### config.mk
export PLATFORM = ihp-sg13g2
export DESIGN_NAME = mem_arbiter
export DESIGN_NICKNAME = d
export VERILOG_FILES = /design/src/rtl/mem_arbiter.sv
export SDC_FILE = /design/constraint.sdc
export NUM_CORES = 1
export LEC_CHECK = 0
export ABC_AREA = 1
export BUFFER_PORTS_ARGS = -buffer_cell sg13g2_buf_2
export CORE_AREA = 18 18 296 299
export CTS_CLUSTER_SIZE = 5
export DETAILED_ROUTE_END_ITERATION = 10
export DIE_AREA = 0 0 314 317
export PLACE_DENSITY = 0.46
export SETUP_SLACK_MARGIN = 0.15
export SKIP_CTS_REPAIR_TIMING = 1
export SLEW_MARGIN = 20
export SYNTH_ARGS = -nofsm -noshare
export SYNTH_HDL_FRONTEND = slang
export SYNTH_SLANG_ARGS = --single-unit
export TNS_END_PERCENT = 1
### constraint.sdc
create_clock -name clk -period 1.05 [get_ports clk]
set_input_delay 0.0525 -clock clk [delete_from_list [all_inputs] [get_ports clk]]
set_output_delay 0.0525 -clock clk [all_outputs]
set_load 0.01 [all_outputs]
### src/rtl/mem_arbiter.sv
// Two-port memory arbiter merging I-cache (port 0) and D-cache (port 1) traffic onto one memory port.
// Define MEM_ARB_RR_EN for round-robin tie-breaking; otherwise the D-cache wins ties.
module mem_arbiter #(
    parameter int MEM_ADDR_BITS = 28,
    parameter int MEM_DATA_BITS = 128,
    parameter int BEATS         = 4
) (
    input  logic                       clk,
    input  logic                       reset,

    input  logic                       ic_mem_req_valid,
    output logic                       ic_mem_req_ready,
    input  logic [MEM_ADDR_BITS-1:0]   ic_mem_req_addr,
    input  logic                       ic_mem_req_rw,
    input  logic                       ic_mem_req_data_valid,
    output logic                       ic_mem_req_data_ready,
    input  logic [MEM_DATA_BITS-1:0]   ic_mem_req_data_bits,
    input  logic [MEM_DATA_BITS/8-1:0] ic_mem_req_data_mask,
    output logic                       ic_mem_resp_valid,
    output logic [MEM_DATA_BITS-1:0]   ic_mem_resp_data,

    input  logic                       dc_mem_req_valid,
    output logic                       dc_mem_req_ready,
    input  logic [MEM_ADDR_BITS-1:0]   dc_mem_req_addr,
    input  logic                       dc_mem_req_rw,
    input  logic                       dc_mem_req_data_valid,
    output logic                       dc_mem_req_data_ready,
    input  logic [MEM_DATA_BITS-1:0]   dc_mem_req_data_bits,
    input  logic [MEM_DATA_BITS/8-1:0] dc_mem_req_data_mask,
    output logic                       dc_mem_resp_valid,
    output logic [MEM_DATA_BITS-1:0]   dc_mem_resp_data,

    output logic                       mem_req_valid,
    input  logic                       mem_req_ready,
    output logic [MEM_ADDR_BITS-1:0]   mem_req_addr,
    output logic                       mem_req_rw,
    output logic                       mem_req_data_valid,
    input  logic                       mem_req_data_ready,
    output logic [MEM_DATA_BITS-1:0]   mem_req_data_bits,
    output logic [MEM_DATA_BITS/8-1:0] mem_req_data_mask,
    input  logic                       mem_resp_valid,
    input  logic [MEM_DATA_BITS-1:0]   mem_resp_data
);

    localparam int CNT_W = (BEATS > 1) ? $clog2(BEATS) : 1;

    typedef enum logic [1:0] {IDLE, REQ, WDATA, RRESP} state_t;

    state_t             state, state_n;
    logic               owner, owner_n;
    logic               last_grant, last_grant_n;
    logic [CNT_W-1:0]   beat_cnt, beat_cnt_n;

    logic                       tie_grant, grant;
    logic                       own_valid, own_rw, own_dvalid;
    logic [MEM_ADDR_BITS-1:0]   own_addr;
    logic [MEM_DATA_BITS-1:0]   own_bits;
    logic [MEM_DATA_BITS/8-1:0] own_mask;
    logic                       own_ready, own_dready, own_resp;
    logic [MEM_DATA_BITS-1:0]   resp_data;

    always_ff @(posedge clk or posedge reset) begin
        if (reset) begin
            state      <= IDLE;
            owner      <= 1'b0;
            last_grant <= 1'b0;
            beat_cnt   <= '0;
        end else begin
            state      <= state_n;
            owner      <= owner_n;
            last_grant <= last_grant_n;
            beat_cnt   <= beat_cnt_n;
        end
    end

`ifdef MEM_ARB_RR_EN
    assign tie_grant = ~last_grant;
`else
    assign tie_grant = 1'b1;
`endif

    always_comb begin
        state_n            = state;
        owner_n            = owner;
        last_grant_n       = last_grant;
        beat_cnt_n         = beat_cnt;
        grant              = 1'b0;
        mem_req_valid      = 1'b0;
        mem_req_addr       = '0;
        mem_req_rw         = 1'b0;
        mem_req_data_valid = 1'b0;
        mem_req_data_bits  = '0;
        mem_req_data_mask  = '0;
        own_ready          = 1'b0;
        own_dready         = 1'b0;
        own_resp           = 1'b0;
        resp_data          = '0;

        own_valid  = owner ? dc_mem_req_valid      : ic_mem_req_valid;
        own_rw     = owner ? dc_mem_req_rw         : ic_mem_req_rw;
        own_addr   = owner ? dc_mem_req_addr       : ic_mem_req_addr;
        own_dvalid = owner ? dc_mem_req_data_valid : ic_mem_req_data_valid;
        own_bits   = owner ? dc_mem_req_data_bits  : ic_mem_req_data_bits;
        own_mask   = owner ? dc_mem_req_data_mask  : ic_mem_req_data_mask;

        case (state)
            IDLE: begin
                if (ic_mem_req_valid || dc_mem_req_valid) begin
                    grant        = (ic_mem_req_valid && dc_mem_req_valid) ? tie_grant : dc_mem_req_valid;
                    owner_n      = grant;
                    last_grant_n = grant;
                    beat_cnt_n   = '0;
                    state_n      = REQ;
                end
            end
            REQ: begin
                mem_req_valid = own_valid;
                mem_req_addr  = own_addr;
                mem_req_rw    = own_rw;
                own_ready     = mem_req_ready;
                // An owner that withdraws its request forfeits the grant.
                if (!own_valid)
                    state_n = IDLE;
                else if (mem_req_ready)
                    state_n = own_rw ? WDATA : RRESP;
            end
            WDATA: begin
                mem_req_data_valid = own_dvalid;
                mem_req_data_bits  = own_bits;
                mem_req_data_mask  = own_mask;
                own_dready         = mem_req_data_ready;
                if (own_dvalid && mem_req_data_ready)
                    state_n = IDLE;
            end
            RRESP: begin
                own_resp  = mem_resp_valid;
                resp_data = mem_resp_data;
                if (mem_resp_valid) begin
                    beat_cnt_n = beat_cnt + 1'b1;
                    if (beat_cnt == CNT_W'(BEATS - 1))
                        state_n = IDLE;
                end
            end
            default: state_n = IDLE;
        endcase

        ic_mem_req_ready      = own_ready  & ~owner;
        dc_mem_req_ready      = own_ready  &  owner;
        ic_mem_req_data_ready = own_dready & ~owner;
        dc_mem_req_data_ready = own_dready &  owner;
        ic_mem_resp_valid     = own_resp   & ~owner;
        dc_mem_resp_valid     = own_resp   &  owner;
        ic_mem_resp_data      = resp_data;
        dc_mem_resp_data      = resp_data;
    end

endmodule

==> metrics.md <==
| Metric | Value |
|---|---|
| GRT overflow | 0 |
| Vias in the first global route | between 9,000 and 10,000 |
| RePlAce Congestion | 0.6917 |
| Max-fanout violation count | 0 |
| Fillers | between 5,000 and 6,000 |
| Top_reg_cell synth | dfrbpq_1 |
| Initial Util | 0.1017 |
| Failing checks | negative setup slack |
| Post-route cell area | about 17,000 um2 |
| First-pass GRT wire length | 80,680 um |
| Largest net degree at the start of global routing | 9 |
| Avg Inst Size Synth | between 8 and 9 um2 |
| Vias per inst | around 4.9 |
| Fin crit share | 1.089 |
| Proportion of layout cells with a drive suffix above 1 | 0.6499 |
| Crit start category | flip-flop |
| Post-synthesis cell count | roughly 910 |
| Setup Skew | 0.2058 ps |
| CTS Buf Count | 3 |
| Mapped cell area | about 7900 um2 |
| Final nets | approximately 2,300 |
| Worst Reg2Reg Path Length in Cells | 10 |
| Tap Cells | 0 |
| Hpwl dp | 57,440 um |
| Util after Layout | 0.2251 |
| Max-Cap Viols | 0 |
| Vias | 8,946 |
| Initial antenna violation count | 2 |
| Clock latency at the later pin of the worst-skew pair | between 100 and 150 ps |
| Hold WC Path Type | primary input to flip-flop |
| CP max FO | 8 |
| Critical setup path kind | flip-flop to output port |
| Core area | 77,610 um2 |
| Final hold viol count | 0 |
| FF+latch count, synth | 5 |
| # rows | 74 |
| Final min period | roughly 1100 ps |
| Post-synth top cells | inv_1 (180), a21oi_1 (176), o21ai_1 (175), buf_1 (129), nor2b_1 (128) |
| Synth area leader | a21oi_1 |
| Clk slew on worst S/H paths | roughly 20 ps |
| Endpoints failing setup | 157 |
| Least-Margin Pin Slew | a little over 200 ps |
| Htree depth | 1 |
| CP Capture Type | output port |
| Max-slew violations | 0 |
| Avg WL per Cell | approximately 34 um |
| Fmax | 874.5 MHz |
| Min Hold Slack | approximately 150 ps |
| Share of the synthesized area in the top cell type | 0.2023 |
| Total GRT Usage | 0.07427 |
| Yosys warnings | 1 |
| RSZ-0062 raised after global routing | yes |
| Req. time, crit path | 1000 ps |
| Top cells by area, synth | a21oi_1 (20%), o21ai_1 (20%), nor2b_1 (15%) |
| CTS Root Cell | buf_16 |
| Syn nets | between 1,000 and 1,500 |
| Final setup margin | -93.57 ps |
| Antenna Nets Post-Route | 0 |
| TritonRoute pass-1 iters | 5 |
| I/O pin total | between 900 and 1,000 |
| Final wirelength | 62,420 um |
| Die area | around 100,000 um2 |
| Slew headroom | 0.9188 |
| Reg2Reg Setup Slack | -40 ps |
| Top-count cell post-synth | inv_1 |
| # DRC | 0 |
| Synth-to-Final Area Change | 121.3% |
| Clock sinks | 5 |
| Max VDD drop | between 10,000 and 15,000 uV |
| CTS tree | built |
| Critical path launch point | state[1] |
| DR iter-0 viols | ~450 |
| Register area | 248.6 um2 |
| Setup crit end | ic_mem_resp_data[72] |
| DP Area | approximately 16,000 um2 |
| Multi-input logic area | approximately 5200 um2 |
| Die width | about 310 um |
| Outcome | finished, violations left |
| Max Root-Sink Buffers | 2 |
| Sequential area share after synthesis | 0.03103 |
| Worst Path Arrival | between 1000 and 1500 ps |
| Synth unique cells | 21 |
| PD cells | about 600 nW/um2 |
| Die Y | between 300 and 400 um |
| Port bufs | around 920 |
| FF-to-FF End | state[0] |
| Reg-to-Reg Start | state[1] |
| Leakage | just under 4000 nW |
## placed cells by master (no fill, tap or decap), drive strengths merged
cell type	synthesis	routed
nand2	23	23
antennanp	0	2
buf	201	1100
o21ai	175	175
mux2	1	1
nor2	12	12
nand2b	1	1
nand3	4	4
dfrbpq	5	5
inv	183	184
nor3	4	4
nor2b	128	128
a21oi	177	177
## cell families after synthesis
| family | synth area share |
|---|---|
| buffers and inverters | 0.3676 |
| AO/OA/AOI/OAI | 0.4053 |
| AND/OR/NAND/NOR | 0.1938 |
| flip-flops | 0.03103 |
| multiplexers | 0.002299 |
## area by class of cell
cell class / instances / area share
Clock inverter: 1 / 0.0003116
Timing Repair Buffer: 1097 / 0.6177
Multi-Input combinational cell: 525 / 0.3003
Clock buffer: 3 / 0.007791
Inverter: 183 / 0.05900
Sequential cell: 5 / 0.01423
Antenna cell: 2 / 0.0006232
## critical path: stages, from the launching register on
cell	delay [ps]
dfrbpq_1	180
buf_2	100
nand2_2	100
buf_8	120
buf_4	80
buf_8	90
buf_2	80
nor2b_2	100
buf_2	120
## routing by layer
metal   part of all wire  up-vias  wire length [um]  track usage
Metal1                 -     4548                 -            -
Metal5                 0        -                 0            0
Metal3              0.47      229             29120       0.1249
Metal4             0.026        0              1623    0.0007580
Metal2              0.51     4169             31680       0.1759
## flip-flops by register name, indices dropped and copies added (netlist names)
| name | count |
|---|---|
| beat_cnt | 2 |
| owner | 1 |
| state | 2 |
## how the worst min path moves through the flow
stage          cells after the start  slack (ps)             endpoint        startpoint
2_1_floorplan                      1         180  dc_mem_resp_data[0]  mem_resp_data[0]
3_3_place_gp                       2         270          beat_cnt[1]       beat_cnt[1]
3_5_place_dp                       2         280          beat_cnt[1]       beat_cnt[1]
4_1_cts                            2         140                owner  dc_mem_req_valid
5_1_grt                            2         150                owner  dc_mem_req_valid
6_report                           2         150                owner  dc_mem_req_valid
## metrics by stage
step	setup slack, ps	instances	power, mW	setup TNS (ps)
global route	-188.3	1816	11.29	-40890
finish	-93.57	1816	10.51	-4841
global placement	-53.84	1795	8.771	-1002
CTS	-338.2	1806	9.343	-66180
detailed placement	-173.0	1802	8.807	-9204
floorplan	218.4	914	4.671	0
## power breakdown
| part | internal, mW | switching, mW |
|---|---|---|
| Sequential | 0.386 | 0.0541 |
| Clock | 0.417 | 0.0935 |
| Combinational | 4.52 | 5.03 |
| Total | 5.32 | 5.18 |
(Power assumes the default switching activity.)
